File: src/rtl/fetch_pkg.sv
// Shared encodings and state type for the instruction fetch stage.
package fetch_pkg;

   localparam logic [1:0] PCTYPE_BRANCH = 2'b00;
   localparam logic [1:0] PCTYPE_JREG   = 2'b01;
   localparam logic [1:0] PCTYPE_JABS   = 2'b10;

   localparam logic [31:0] NOP_INSTR_DEFAULT = 32'h0000_0013;

   typedef enum logic [1:0] {
      FETCH = 2'd0,
      HOLD  = 2'd1,
      DROP  = 2'd2
   } fetch_state_t;

endpackage

File: src/rtl/fetch_next_pc.sv
// Redirect target mux: selects the decode-supplied target and word-aligns it.
module fetch_next_pc
   import fetch_pkg::*;
(
   input  logic [1:0]  selpctype,
   input  logic [31:0] pcimd2ext,
   input  logic [31:0] rega,
   input  logic [31:0] pcindex,
   output logic [31:0] target
);

   logic [31:0] raw_target;

   always_comb begin
      raw_target = pcimd2ext;
      case (selpctype)
         PCTYPE_BRANCH: raw_target = pcimd2ext;
         PCTYPE_JREG:   raw_target = rega;
         PCTYPE_JABS:   raw_target = pcindex;
         default:       raw_target = pcimd2ext;
      endcase
   end

   assign target = {raw_target[31:2], 2'b00};

endmodule

File: src/rtl/fetch_unit.sv
// Instruction fetch stage: PC, memory request handshake, skid buffer and IF/ID register.
module fetch_unit
   import fetch_pkg::*;
#(
   parameter logic [31:0] RESET_PC  = 32'h0000_0000,
   parameter logic [31:0] NOP_INSTR = NOP_INSTR_DEFAULT
) (
   input  logic        clock,
   input  logic        reset,
   output logic [31:0] if_id_instruc,
   output logic [31:0] if_id_nextpc,
   input  logic        id_if_selpcsource,
   input  logic [1:0]  id_if_selpctype,
   input  logic [31:0] id_if_pcimd2ext,
   input  logic [31:0] id_if_rega,
   input  logic [31:0] id_if_pcindex,
   input  logic        id_stall,
   output logic        if_mem_req,
   output logic [31:0] if_mem_addr,
   input  logic        mem_if_ack,
   input  logic [31:0] mem_if_data
);

   fetch_state_t state_reg, state_next;
   logic [31:0]  pc_reg, pc_next;
   logic [31:0]  skid_instr_reg, skid_instr_next;
   logic [31:0]  skid_nextpc_reg, skid_nextpc_next;
   logic [31:0]  redir_pc_reg, redir_pc_next;
   logic [31:0]  if_id_instr_reg, if_id_instr_next;
   logic [31:0]  if_id_nextpc_reg, if_id_nextpc_next;

   logic [31:0]  target;
   logic [31:0]  pc_plus4;
   logic         redir;

   fetch_next_pc u_next_pc (
      .selpctype (id_if_selpctype),
      .pcimd2ext (id_if_pcimd2ext),
      .rega      (id_if_rega),
      .pcindex   (id_if_pcindex),
      .target    (target)
   );

   // A stalled decode cannot act on its own redirect request.
   assign redir    = id_if_selpcsource & ~id_stall;
   assign pc_plus4 = pc_reg + 32'd4;

   always_comb begin
      state_next        = state_reg;
      pc_next           = pc_reg;
      skid_instr_next   = skid_instr_reg;
      skid_nextpc_next  = skid_nextpc_reg;
      redir_pc_next     = redir_pc_reg;
      if_id_instr_next  = if_id_instr_reg;
      if_id_nextpc_next = if_id_nextpc_reg;

      case (state_reg)
         FETCH: begin
            if (mem_if_ack) begin
               if (!id_stall) begin
                  if_id_instr_next  = mem_if_data;
                  if_id_nextpc_next = pc_plus4;
                  pc_next           = redir ? target : pc_plus4;
               end else begin
                  skid_instr_next  = mem_if_data;
                  skid_nextpc_next = pc_plus4;
                  pc_next          = pc_plus4;
                  state_next       = HOLD;
               end
            end else begin
               if (redir) begin
                  redir_pc_next = target;
                  state_next    = DROP;
               end
               if (!id_stall) begin
                  if_id_instr_next  = NOP_INSTR;
                  if_id_nextpc_next = pc_reg;
               end
            end
         end
         HOLD: begin
            if (!id_stall) begin
               if_id_instr_next  = skid_instr_reg;
               if_id_nextpc_next = skid_nextpc_reg;
               state_next        = FETCH;
            end
         end
         DROP: begin
            // The stale response is swallowed; the latest redirect target wins.
            if (redir) begin
               redir_pc_next = target;
            end
            if (mem_if_ack) begin
               pc_next    = redir ? target : redir_pc_reg;
               state_next = FETCH;
            end
            if (!id_stall) begin
               if_id_instr_next  = NOP_INSTR;
               if_id_nextpc_next = pc_reg;
            end
         end
         default: begin
            state_next = FETCH;
         end
      endcase
   end

   always_ff @(posedge clock) begin
      if (reset) begin
         state_reg        <= FETCH;
         pc_reg           <= RESET_PC;
         skid_instr_reg   <= 32'd0;
         skid_nextpc_reg  <= 32'd0;
         redir_pc_reg     <= 32'd0;
         if_id_instr_reg  <= NOP_INSTR;
         if_id_nextpc_reg <= RESET_PC;
      end else begin
         state_reg        <= state_next;
         pc_reg           <= pc_next;
         skid_instr_reg   <= skid_instr_next;
         skid_nextpc_reg  <= skid_nextpc_next;
         redir_pc_reg     <= redir_pc_next;
         if_id_instr_reg  <= if_id_instr_next;
         if_id_nextpc_reg <= if_id_nextpc_next;
      end
   end

   assign if_mem_req    = (state_reg != HOLD) & ~reset;
   assign if_mem_addr   = pc_reg;
   assign if_id_instruc = if_id_instr_reg;
   assign if_id_nextpc  = if_id_nextpc_reg;

endmodule

File: config.mk
export PLATFORM = ihp-sg13g2
export DESIGN_NAME = fetch_unit
export DESIGN_NICKNAME = d
export VERILOG_FILES = /design/src/rtl/fetch_pkg.sv /design/src/rtl/fetch_next_pc.sv /design/src/rtl/fetch_unit.sv
export SDC_FILE = /design/constraint.sdc
export NUM_CORES = 1
export LEC_CHECK = 0
export ABC_AREA = 0
export ABC_CLOCK_PERIOD_IN_PS = 4100
export BUFFER_PORTS_ARGS = -buffer_cell sg13g2_buf_4
export CORE_UTILIZATION = 63
export CTS_BUF_LIST = sg13g2_buf_8
export DETAILED_ROUTE_END_ITERATION = 8
export HOLD_SLACK_MARGIN = 0.03
export MAX_ROUTING_LAYER = Metal4
export PLACE_DENSITY = 0.9
export SETUP_SLACK_MARGIN = 0.5
export SYNTH_ARGS = -nofsm -noshare
export SYNTH_HDL_FRONTEND = slang
export SYNTH_SLANG_ARGS = --single-unit
File: constraint.sdc
create_clock -name clock -period 4.1 [get_ports clock]
set_input_delay 0.615 -clock clock [delete_from_list [all_inputs] [get_ports clock]]
set_output_delay 0.615 -clock clock [all_outputs]
set_load 0.05 [all_outputs]
== After elaboration in Yosys (flattened, before gate mapping) ==
Cells that the tools add are included.

* Input bits: 135
* Register bits: 194
* Logic and storage cells: 57
* Output and inout port bits: 97

* Equal/unequal tests: 12
* Multiplexer cells: 25
* Reductions and logical operators: 8
* Bitwise operators: 4
* Add/subtract/negate cells: 1

{| class="wikitable"
|+ Operator list
! operator !! count
|-
| 2-to-1 mux 32 bit || 14
|-
| case mux 32 bit (2 select lines) || 3
|-
| case mux 32 bit (3 select lines) || 2
|-
| adder 32 x 3 -> 32 bit, second input constant || 1
|-
| 2-to-1 mux 2 bit || 5
|-
| inequality test 3 bit, second input constant || 3
|-
| AND reduction 3 bit || 3
|-
| inequality test 2 bit, second input constant || 4
|-
| case mux 2 bit (3 select lines) || 1
|-
| == test 2 x 1 -> 1 bit, second input constant || 2
|-
| == test 2 bit, second input constant || 2
|-
| AND reduction 4 bit || 1
|-
| nonzero test 3 bit || 1
|-
| AND 1 bit || 2
|-
| logical NOT 2 bit || 1
|-
| inequality test 2 x 1 -> 1 bit, second input constant || 1
|-
| inverter 1 bit || 2
|-
| AND reduction 2 bit || 1
|-
| nonzero test 2 bit || 1
|}

== Longest topological paths before layout ==
Gate-level depths: netlist of the first run.

* Depth after elaboration: 6
* Depth in mapped cells: 9

== By module ==
From an unflattened synthesis of the first run, not the netlist that was laid out.

* Cells, all modules: 1472
* Area, all modules: 22603.7 µm²

{| class="wikitable"
|+ Modules (own cells, without submodules)
! module !! instances !! area each (µm²) !! cells each !! sequential area each (µm²)
|-
| fetch_unit || 1 || 20609.7 || 1369 || 9503.8
|-
| fetch_next_pc || 1 || 1994.0 || 103 || 0.0
|}

== Worst setup path after synthesis of the first run ==
OpenSTA, ideal clock, no wires.

* Kind: in2out
* Start: input port reset
* End: output port if_mem_req
* Stages: 5
* Arrival: 1.522 ns
* Path slack: 1.963 ns
* Path through: buf_1 > buf_1 > buf_1 > buf_1 > nor2_1

* Word-level cells in the longest chain between the ends: 2

{| class="wikitable"
|+ Ends and longest elaborated chain
! element !! line !! source
|-
| from (decl) || fetch_unit.sv:9 || <nowiki>input logic reset,</nowiki>
|-
| inverter 1 bit || fetch_unit.sv:128 || <nowiki>assign if_mem_req = (state_reg != HOLD) & ~reset;</nowiki>
|-
| AND 1 bit || fetch_unit.sv:128 ||
|-
| to (decl) || fetch_unit.sv:18 || <nowiki>output logic if_mem_req,</nowiki>
|}

Every way passes these cells.

== Worst setup path in the final report of the first run ==
* Start: register state_reg[0]
* End: output port if_mem_req

* Word-level cells in the longest chain between the ends: 2

{| class="wikitable"
|+ Ends and longest elaborated chain
! element !! line !! source
|-
| from (decl) || fetch_unit.sv:24 || <nowiki>fetch_state_t state_reg, state_next;</nowiki>
|-
| from (signal assigned) || fetch_unit.sv:118 || <nowiki>state_reg <= state_next;</nowiki>
|-
| inequality test 2 x 1 -> 1 bit || fetch_unit.sv:128 ||
|-
| AND 1 bit || fetch_unit.sv:128 ||
|}

Every way passes these cells.

==> metrics, run 1 <==
clock slew at reported path FFs=30 ps; switching share of power=0.208; pins over their fanout limit=1; nature of the critical path endpoint=output pin; HPWL after detailed placement=44,300 um; CTS root buffer=buf_8; hold path startpoint=redir_pc_reg[0]$_SDFFE_PP0P_; final hold violation count=0; Num CTS Buffers=49; buffer count from post-CTS setup fixing=0; post-route setup slack=1760 ps; worst-margin pin slew=762 ps; VDD IR max=4.33 mV; TritonCTS clock tree=done; Detailed Routing Iterations Pass 1=5; required time of the critical path=3480 ps; routed via count=12,800; total gr overflow=0; maximum number of pins on one net before global-route repair=17; deepest clock path buffer count=3; type of element launching the critical path=flop; Hold Path Cell Cnt=1; number of H-tree levels=5; Synth Instances=1,499; R2R Path End=skid_nextpc_reg[25]$_SDFFE_PP0P_; Distinct cells, synth=34; post-route setup TNS=0 ps; setup repair after global routing missed its margin=false; sequential area share after synthesis=0.434; number of sinks on the clock net=194; number of filler instances in the final layout=1,293; Die Outline Area=49,000 sq um; kind of path behind the tightest hold check=reg2reg; number of antenna violations at the first check in global routing=0; global-route wire length before repair=87,000 um; Pleak=574 nW; largest fanout of any net on the critical path=8; setup slack after placement=1800 ps; via density per instance=6.44; Area Overhead vs Synth=27.0%; category of the most critical setup path=reg2out; Slew Limit Fails=0; Power per Cell Area=174 nW/um^2; overall power=4.84 mW; internal power=3.83 mW; number of buffers added on ports=225; global placement routability congestion=0.741; final standard cell utilization of the core=0.825; achievable clock frequency=427 MHz; post-synthesis area per instance=14.6 sq um; Well Taps=0; starting density of the core=0.649; Hold Path Sink=redir_pc_reg[0]$_SDFFE_PP0P_; sum of routed wire length over all layers=55,700 um; Hold Slack=280 ps; floorplan core area=33,700 sq um; insertion delay of the later-clocked pin in the worst-skew pair=310 ps; number of storage elements in the synthesis netlist=194; share of the clock period used by the worst path after layout=0.572; Hold Buf Count CTS=0; Clk pwr share=0.291; r2r startpoint=if_mem_addr[4]$_SDFFE_PP0P_; result of the run=finished, violations left; via count of the first global-routing pass=12,600; Starting DRT DRC Count=1,101; NumNets Final=2,128; Most used DFF post-synth=dfrbpq_1; Die X-Extent=221 um; netlist area before placement=21,900 sq um; worst clock skew=5.27 ps; count of inserted antenna diode cells=0; violations in the final reports=fanout limit; die boundary height=221 um; normalized max-slew margin=0.696; wire length per cell=27.9 um; # resized after CTS=0; count of boundary I/O pins=232; Final min period=2340 ps; combinational cell fraction of total power=0.143; YS warnings=1; Total Routing Usage GR=0.208; CP Data Arrival Time=1730 ps; reg-to-reg setup timing slack=1840 ps; Net Sw Power=1.01 mW; number of routed nets with antenna violations=0; remaining design rule violation count=0; placement row count=48; portion of total power attributed to sequential cells=0.566; share of final-layout standard cells stronger than drive strength 1=0.139; number of setup violations in the final report=0; reg2reg path depth=10; max-cap violation count=0
## critical path: stages, from the launching register on
cell and delay (ps):
dfrbpq_1 200, buf_1 200, buf_1 200, nor2b_1 360, buf_1 240, nor2_1 100
buf_4 120
## worst max-delay path by stage
stage	from	endpoint	cells after the start
3_5_place_dp	mem_if_ack	if_id_instruc[8]$_SDFFE_PP0P_	10
5_1_grt	state_reg[0]$_SDFFE_PP0P_	if_mem_req	6
6_report	state_reg[0]$_SDFFE_PP0P_	if_mem_req	6
2_1_floorplan	reset	if_mem_req	5
3_3_place_gp	id_stall	if_id_instruc[27]$_SDFFE_PP0P_	9
4_1_cts	state_reg[0]$_SDFFE_PP0P_	if_mem_req	6
## placed cells by master, fill, tap and decap left out, types with 32 or more instances in the layout
master | netlist | final
a21oi_1 | 174 | 174
a22oi_1 | 68 | 68
and2_1 | 44 | 44
buf_1 | 128 | 182
buf_4 | 1 | 225
buf_8 | 1 | 49
dfrbpq_1 | 194 | 194
inv_1 | 41 | 43
mux2_1 | 84 | 84
nand2_1 | 207 | 207
nand2b_1 | 32 | 32
nand3_1 | 39 | 39
nor2_1 | 100 | 100
nor3_1 | 33 | 33
o21ai_1 | 172 | 172
tiehi | 1 | 194
## cell families (layout without fill, tap and decap cells)
logic type / Yosys count / count (layout) / synth area share
AOI/OAI and AO/OA: 457 / 457 / 0.205
and+or+nand+nor: 544 / 544 / 0.210
DFF: 194 / 194 / 0.434
buffers and inverters: 198 / 499 / 0.0672
xor gates and xnor gates: 21 / 21 / 0.0139
muxes: 84 / 84 / 0.0696
other: 1 / 194 / 0.000332
## power by group through the flow
stage,clock network (mW),registers [mW],logic [mW]
floorplan,0,2.83,0.337
global placement,0,2.75,0.655
detailed placement,0,2.76,0.675
CTS,1.41,2.74,0.681
global route,1.49,2.74,0.748
finish,1.41,2.74,0.693
## cells in the mapped netlist (all sizes together) (3+ instances only)
cell type  count  area share
nand4         30       0.015
and2          44       0.018
or4            5      0.0033
buf          157       0.057
inv           41       0.010
xor2           7      0.0046
nand3         39       0.016
a221oi        30       0.020
nor2         100       0.033
a21o          13      0.0075
nand2        208       0.069
or3            3      0.0017
nand2b        32       0.013
or2            4      0.0017
and3           7      0.0041
dfrbpq       194        0.43
xnor2         14      0.0093
nand3b         6      0.0035
nor4          25       0.013
a22oi         68       0.034
o21ai        172       0.071
mux2          84       0.070
nor3          33       0.014
a21oi        174       0.072
nor2b          7      0.0029
## area by class of cell
type	count	area (sq um)	share of cell area
clock inverter	2	10.9	0.000392
sequential	194	9500	0.342
clock buffer	49	1160	0.0416
inverter	41	223	0.00803
multi-input combinational	1106	10900	0.392
tie	194	1410	0.0507
timing repair buffer	407	4590	0.165
## stage by stage
step | std cells | area, sq um
2_1_floorplan | 1692 | 23300
3_3_place_gp | 1942 | 26600
3_5_place_dp | 1942 | 26600
4_1_cts | 1993 | 27800
5_1_grt | 1993 | 27800
6_report | 1993 | 27800
## metal layers
layer | up-vias | wire [um] | track usage
Metal4 | 0 | 5290 | 0.00913
Metal5 | - | 0 | -
Metal2 | 5813 | 26100 | 0.378
Metal1 | 6227 | - | -
Metal3 | 796 | 24300 | 0.230
Note: power is estimated with default switching activity, not from simulation.
==> run 2: changes to the inputs <==
--- a/config.mk
+++ b/config.mk
@@ -5,15 +5,15 @@
 export SDC_FILE = /design/constraint.sdc
 export NUM_CORES = 1
 export LEC_CHECK = 0
-export ABC_AREA = 0
-export ABC_CLOCK_PERIOD_IN_PS = 4100
+export ABC_AREA = 1
+export ABC_CLOCK_PERIOD_IN_PS = 2410
 export BUFFER_PORTS_ARGS = -buffer_cell sg13g2_buf_4
-export CORE_UTILIZATION = 63
+export CORE_UTILIZATION = 57
 export CTS_BUF_LIST = sg13g2_buf_8
 export DETAILED_ROUTE_END_ITERATION = 8
 export HOLD_SLACK_MARGIN = 0.03
 export MAX_ROUTING_LAYER = Metal4
-export PLACE_DENSITY = 0.9
+export PLACE_DENSITY = 0.84
 export SETUP_SLACK_MARGIN = 0.5
 export SYNTH_ARGS = -nofsm -noshare
 export SYNTH_HDL_FRONTEND = slang
==> constraint.sdc (replaced) <==
create_clock -name clock -period 2.41 [get_ports clock]
set_input_delay 0.3615 -clock clock [delete_from_list [all_inputs] [get_ports clock]]
set_output_delay 0.3615 -clock clock [all_outputs]
set_load 0.05 [all_outputs]
==> run 2 against run 1 <==
Compared with the run above: the run ends with fanout limit, setup timing unresolved; sequential share of layout area increased by 1.1 points; critical path depth increased by 24; die area decreased by 2.2%; cell count decreased by 1.6%; global-route usage decreased by 1.9 points; hold slack got worse by 70 ps; combinational power increased by 90%; power increased by 76%; critical endpoint is now skid_nextpc_reg[7]$_SDFFE_PP0P_; wire length decreased by 3.8%; non-clock buffer count increased by 107; highest routed layer unchanged.
==> metrics, run 2 <==
CP Data Arrival Time=2920 ps (+1190 ps); Slew Limit Fails=0 (unchanged); Synth Instances=1,315 (-12%); global-route wire length before repair=77,300 um (-11%); count of boundary I/O pins=232 (unchanged); number of buffers added on ports=225 (unchanged); sequential area share after synthesis=0.493 (+0.0587); total cell area at the placement stage=24,300 sq um (-8.7%); via density per instance=6.14 (-4.6%); deepest clock path buffer count=3 (unchanged); Hold Path Cell Cnt=2 (+1); placement row count=48 (unchanged); required time of the critical path=2600 ps (-880 ps); VDD IR max=5.15 mV (+19%); final standard cell utilization of the core=0.810 (-0.0141); Hold Path Sink=if_mem_addr[7]$_SDFFE_PP0P_; kind of cell with the highest combined delay on the critical path=buffers and inverters; Pleak=618 nW (+7.8%); final instance area=27,000 sq um (-3.0%); via count of the first global-routing pass=11,400 (-9.2%); sum of Metal3 wire segment lengths after detailed routing=23,100 um (-4.9%); total gr overflow=0 (unchanged); violations in the final reports=fanout limit, setup timing; CTS root buffer=buf_8; leading cell type in the layout, fill and taps excluded=buf_1; largest fanout of any net on the critical path=3 (-5); max-cap violation count=0 (unchanged); worst-margin pin slew=618 ps (-144 ps); category of the most critical setup path=reg2reg; Power per Cell Area=316 nW/um^2 (+81%); post-synthesis area per instance=14.7 sq um (+0.41%); Total Routing Usage GR=0.188 (-0.0195); Distinct cells, synth=25 (-26%); sum of routed wire length over all layers=53,600 um (-3.8%); HPWL after detailed placement=36,700 um (-17%); reg2reg path depth=30 (+20); number of sinks on the clock net=194 (unchanged); Detailed Routing Iterations Pass 1=5 (unchanged); NumNets Final=2,096 (-1.5%); TritonCTS clock tree=done; setup repair after global routing missed its margin=true; post-route setup TNS=-10,320 ps (-10,320 ps); Hold Slack=210 ps (-69.7 ps); number of storage elements in the synthesis netlist=194 (unchanged); R2R Path End=skid_nextpc_reg[7]$_SDFFE_PP0P_; Area Overhead vs Synth=39.9%; YS warnings=1 (unchanged); pins over their fanout limit=1 (unchanged); Synth top area share=0.493 (+0.0587); worst clock skew=13.5 ps (+8.27 ps); commonest non-fill, non-tap cells in the layout=buf_1, buf_4, o21ai_1, tiehi, dfrbpq_1; number of routed nets with antenna violations=0 (unchanged); achievable clock frequency=366 MHz; die boundary height=219 um (-1.1%); CP Buf/Inv Count=25 (+21); normalized max-slew margin=0.754 (+0.0574); reg-to-reg setup timing slack=-320 ps (-2160 ps); type of element launching the critical path=flop; wire length per cell=27.3 um (-2.2%); overall power=8.51 mW (+76%); detailed-routed wire length on Metal4=5220 um (-1.2%); maximum number of pins on one net before global-route repair=17 (unchanged); Hold Buf Count CTS=0 (unchanged); length of routed wiring on Metal2=25,200 um (-3.2%); count of inserted antenna diode cells=0 (unchanged); Synth area leader=dfrbpq_1; slowest stage delay, CP=190 ps (-170 ps); Well Taps=0 (unchanged); final hold violation count=0 (unchanged); top post-synthesis cells by area=dfrbpq_1, o21ai_1, a21oi_1, nand2_1, a221oi_1; most common cell in the netlist=o21ai_1; hold path startpoint=reset; number of setup violations in the final report=59 (+59); routed via count=12,100 (-6.1%); floorplan core area=33,300 sq um (-1.3%); insertion delay of the later-clocked pin in the worst-skew pair=320 ps (about the same); clock slew at reported path FFs=30 ps (about the same); result of the run=finished, violations left; leading cell types by count after synthesis=o21ai_1, a21oi_1, dfrbpq_1, inv_1, nand2_1; Starting DRT DRC Count=982 (-11%); netlist area before placement=19,300 sq um (-12%); nature of the critical path endpoint=flop; starting density of the core=0.579 (-0.0699); Die X-Extent=219 um (-1.1%); critical path's most frequent cell=buf_1; Final min period=2730 ps; r2r startpoint=if_mem_addr[3]$_SDFFE_PP0P_; share of final-layout standard cells stronger than drive strength 1=0.223 (+0.0838); Num CTS Buffers=49 (unchanged); Most used DFF post-synth=dfrbpq_1; share of the clock period used by the worst path after layout=1.13; remaining design rule violation count=0 (unchanged); Die Outline Area=47,900 sq um (-2.2%); post-route setup slack=-321 ps (-2080 ps); global placement routability congestion=0.747 (+0.78%); kind of path behind the tightest hold check=in2reg; number of H-tree levels=5 (unchanged); number of antenna violations at the first check in global routing=0 (unchanged); Critical-path top delay cell=dfrbpq_2
-- run 2: worst max-delay path by stage --
stage                           startpoint                         endpoint  slack [ps]  depth (start not counted)
3_5_place_dp   if_mem_addr[5]$_SDFFE_PP0P_    if_id_nextpc[31]$_SDFFE_PP0P_        -110                         15
5_1_grt        if_mem_addr[3]$_SDFFE_PP0P_  skid_nextpc_reg[7]$_SDFFE_PP0P_        -450                         30
3_3_place_gp   if_mem_addr[5]$_SDFFE_PP0P_    if_id_nextpc[31]$_SDFFE_PP0P_           5                         15
6_report       if_mem_addr[3]$_SDFFE_PP0P_  skid_nextpc_reg[7]$_SDFFE_PP0P_        -320                         30
4_1_cts        if_mem_addr[3]$_SDFFE_PP0P_    if_id_nextpc[10]$_SDFFE_PP0P_          70                         29
2_1_floorplan  if_mem_addr[3]$_SDFFE_PP0P_    if_id_nextpc[31]$_SDFFE_PP0P_          30                         17
-- run 2: per-layer routing --
layer | up-vias | GRT usage | share of wire
Metal1 | 5779 | - | -
Metal5 | - | - | 0
Metal3 | 827 | 0.210 | 0.43
Metal4 | 0 | 0.0109 | 0.097
Metal2 | 5449 | 0.337 | 0.47
-- run 2: kinds of logic after synthesis --
logic type / after synthesis / share of synthesized area
buffers and inverters: 242 / 0.0798
XOR/XNOR: 14 / 0.0105
flip-flops: 194 / 0.493
other: 1 / 0.000377
AND/OR/NAND/NOR: 332 / 0.139
AO/OA/AOI/OAI: 532 / 0.277
-- run 2: final cells by class --
class / instances / area [sq um]
Multi-Input combinational cell: 878 / 8570
Clock inverter: 3 / 16.3
Fill cell: 1256 / 6310
Sequential cell: 194 / 9510
Clock buffer: 49 / 1160
Inverter: 130 / 755
Tie cell: 194 / 1410
Timing Repair Buffer: 514 / 5550
-- run 2: per-stage QoR --
step	std cells	setup WS, ps
after floorplan	1508	33.5
after global placement	1783	4.94
after detailed placement	1783	-115
after CTS	1925	67.9
after global routing	1962	-447
final	1962	-321
-- run 2: power by group --
part	total [mW]	switching (mW)	internal, mW
Combinational	1.32	0.835	0.484
Sequential	4.74	0.102	4.64
Clock	2.45	0.955	1.49
Total	8.51	1.89	6.62
-- run 2: worst reg2reg max path: cells and delay by family (launching register included) --
family                    cells  stage delay [ps]
buffers and inverters        25             1910
AOI/OAI and AO/OA             1               50
DFF                           1              190
and+or+nand+nor               3              280
xor gates and xnor gates      1              150
-- run 2: what timing repair did --
item,4_1_cts,5_1_grt
setup buffers,90,37
resized for setup,32,116
pin swaps,21,35
setup endpoints to repair,50,123
==> run 3: changes to the inputs <==
--- a/config.mk
+++ b/config.mk
@@ -14,7 +14,6 @@
 export HOLD_SLACK_MARGIN = 0.03
 export MAX_ROUTING_LAYER = Metal4
 export PLACE_DENSITY = 0.84
-export SETUP_SLACK_MARGIN = 0.5
 export SYNTH_ARGS = -nofsm -noshare
 export SYNTH_HDL_FRONTEND = slang
 export SYNTH_SLANG_ARGS = --single-unit
==> run 3 against run 2 <==
Compared with the run above: the run still ends with fanout limit, setup timing unresolved; flip-flop and latch count did not move; power fell by 2.1%; sequential share of layout area rose by 1.7 points; fmax grew 12%; wire length decreased by 14%; clock power down 3%.
==> metrics, run 3 (synthesis gave the netlist of run 2 again) <==
share of final-layout standard cells stronger than drive strength 1=0.171 (-0.0519); die boundary height=219 um (unchanged); combinational cell fraction of total power=0.147 (-0.008); CTS root buffer=buf_8; number of sinks on the clock net=194 (unchanged); normalized max-slew margin=0.840 (+0.0868); pins over their fanout limit=1 (unchanged); number of routed nets with antenna violations=0 (unchanged); max-cap violation count=0 (unchanged); result of the run=finished, violations left; via count of the first global-routing pass=10,800 (-5.1%); number of H-tree levels=5 (unchanged); maximum number of pins on one net before global-route repair=17 (unchanged); Final min period=2440 ps (-287 ps); Die X-Extent=219 um (unchanged); Clk pwr share=0.284 (-0.004); sum of routed wire length over all layers=46,100 um (-14%); deepest clock path buffer count=3 (unchanged); Pleak=648 nW (+4.8%); commonest non-fill, non-tap cells in the layout=buf_4, o21ai_1, tiehi, dfrbpq_1, a21oi_1; number of buffers added on ports=225 (unchanged); type of element launching the critical path=flop; achievable clock frequency=409 MHz (+12%); Area Overhead vs Synth=33.4%; flip-flop and latch area=9510 sq um (unchanged); wire length per cell=24.8 um (-9.1%); worst clock skew=7.01 ps (-6.54 ps); nature of the critical path endpoint=flop; via density per instance=5.90 (-4.0%); insertion delay of the later-clocked pin in the worst-skew pair=310 ps (about the same); largest fanout of any net on the critical path=4 (+1); global-route wire length before repair=71,100 um (-8.1%); kind of path behind the tightest hold check=in2reg; Detailed Routing Iterations Pass 1=5 (unchanged); Starting DRT DRC Count=630 (-36%); routed via count=11,000 (-9.1%); placement row count=48 (unchanged); number of antenna violations at the first check in global routing=0 (unchanged); NumNets Final=1,991 (-5.0%); remaining design rule violation count=0 (unchanged); TritonCTS clock tree=done; setup repair after global routing missed its margin=true; leading cell type in the layout, fill and taps excluded=buf_4; CP Data Arrival Time=2630 ps (-290 ps); violations in the final reports=fanout limit, setup timing; post-route setup TNS=-49.5 ps (+10,270 ps); number of filler instances in the final layout=1,451 (+16%); final hold violation count=0 (unchanged); count of boundary I/O pins=232 (unchanged); Well Taps=0 (unchanged); Slew Limit Fails=0 (unchanged); total gr overflow=0 (unchanged); required time of the critical path=2590 ps (about the same); count of inserted antenna diode cells=0 (unchanged); post-route setup slack=-33.2 ps (+287 ps); global placement routability congestion=0.742 (-0.58%); Die Outline Area=47,900 sq um (unchanged); final instance area=25,700 sq um (-4.6%); switching share of power=0.210 (-0.0128); detailed-routed wire length on Metal4=2820 um (-46%); worst-margin pin slew=400 ps (-218 ps); Power per Cell Area=324 nW/um^2 (+2.6%); floorplan core area=33,300 sq um (unchanged); multi-input combinational cell area=8280 sq um (-3.3%); sum of Metal3 wire segment lengths after detailed routing=20,700 um (-11%); portion of total power attributed to sequential cells=0.568 (+0.011); share of the clock period used by the worst path after layout=1.01 (-0.119); Total Routing Usage GR=0.172 (-0.0158); category of the most critical setup path=reg2reg; VDD IR max=5.81 mV (+13%); internal power=6.59 mW (-0.45%); number of setup violations in the final report=2 (-97%); starting density of the core=0.579 (unchanged); clock slew at reported path FFs=30 ps (about the same); Num CTS Buffers=49 (unchanged); Net Sw Power=1.75 mW (-7.7%); HPWL after detailed placement=36,500 um (-0.59%); length of routed wiring on Metal2=22,600 um (-10%); total cell area at the placement stage=24,300 sq um (-0.12%)
## run 3: changes by cell type in the layout (fill, tap and decap cells not counted), sizes merged
cell  change
buf     -105
inv       -1
## run 3: path summary, 6_finish.rpt
path,startpoint,to,slack (ps),cells after the start
setup reg to reg,if_mem_addr[2]$_SDFFE_PP0P_,if_id_nextpc[31]$_SDFFE_PP0P_,-30,18
hold reg to reg,skid_instr_reg[6]$_SDFFE_PP0P_,skid_instr_reg[6]$_SDFFE_PP0P_,290,2
setup / recovery,if_mem_addr[2]$_SDFFE_PP0P_,if_id_nextpc[31]$_SDFFE_PP0P_,-30,18
hold / removal,reset,if_id_nextpc[0]$_SDFFE_PP0P_,220,2
## run 3: power by group through the flow
stage	logic, mW	registers [mW]	clock network [mW]
2_1_floorplan	0.523	4.95	0
4_1_cts	1.20	4.74	2.39
5_1_grt	1.33	4.75	2.53
3_5_place_dp	1.19	4.77	0
6_report	1.23	4.74	2.37
3_3_place_gp	1.16	4.77	0
## run 3: metal layers
metal / GRT usage / up-vias / share of wire
Metal1: - / 5559 / -
Metal2: 0.307 / 4961 / 0.49
Metal3: 0.198 / 432 / 0.45
Metal4: 0.00543 / 0 / 0.061
Metal5: - / - / 0
## run 3: through the flow
step	setup WS (ps)	hold slack, ps	total power [mW]	utilization	cells
6_report	-33.2	219	8.33	0.773	1856
5_1_grt	-202	200	8.61	0.773	1856
4_1_cts	39.2	198	8.33	0.766	1837
3_5_place_dp	-48.5	282	5.96	0.730	1780
3_3_place_gp	80.5	276	5.93	0.730	1780
2_1_floorplan	33.1	264	5.47	-	1508
## run 3: worst max-delay path, stage by stage, from the launching register on
cell      delay, ps
dfrbpq_2        190
nand2_2          70
nor3_2          140
nand4_1         110
buf_2           120
nor3_2          150
nand4_1         160
buf_2           130
nor3_2           80
nand4_1         160
nor3_2          150
nand4_1         160
buf_2           130
nor3_2          150
buf_1           130
nand3_1          90
nand3_1          70
nand2_1          80
a21oi_2          70
## run 3: repair_timing
item | in CTS | in global routing
setup buffers | 6 | 20
cloned | 0 | 0
pin swaps | 4 | 15
endpoints found under the setup margin | 8 | 21
hold buffers | 0 | 0
gates resized for setup | 0 | 23
## run 3: layout make-up
| class | count | area share |
|---|---|---|
| clock buffer | 49 | 0.0449 |
| clock inverter | 2 | 0.000423 |
| inverter | 130 | 0.0281 |
| multi-input combinational | 878 | 0.322 |
| sequential | 194 | 0.370 |
| tie | 194 | 0.0547 |
| timing repair buffer | 409 | 0.180 |
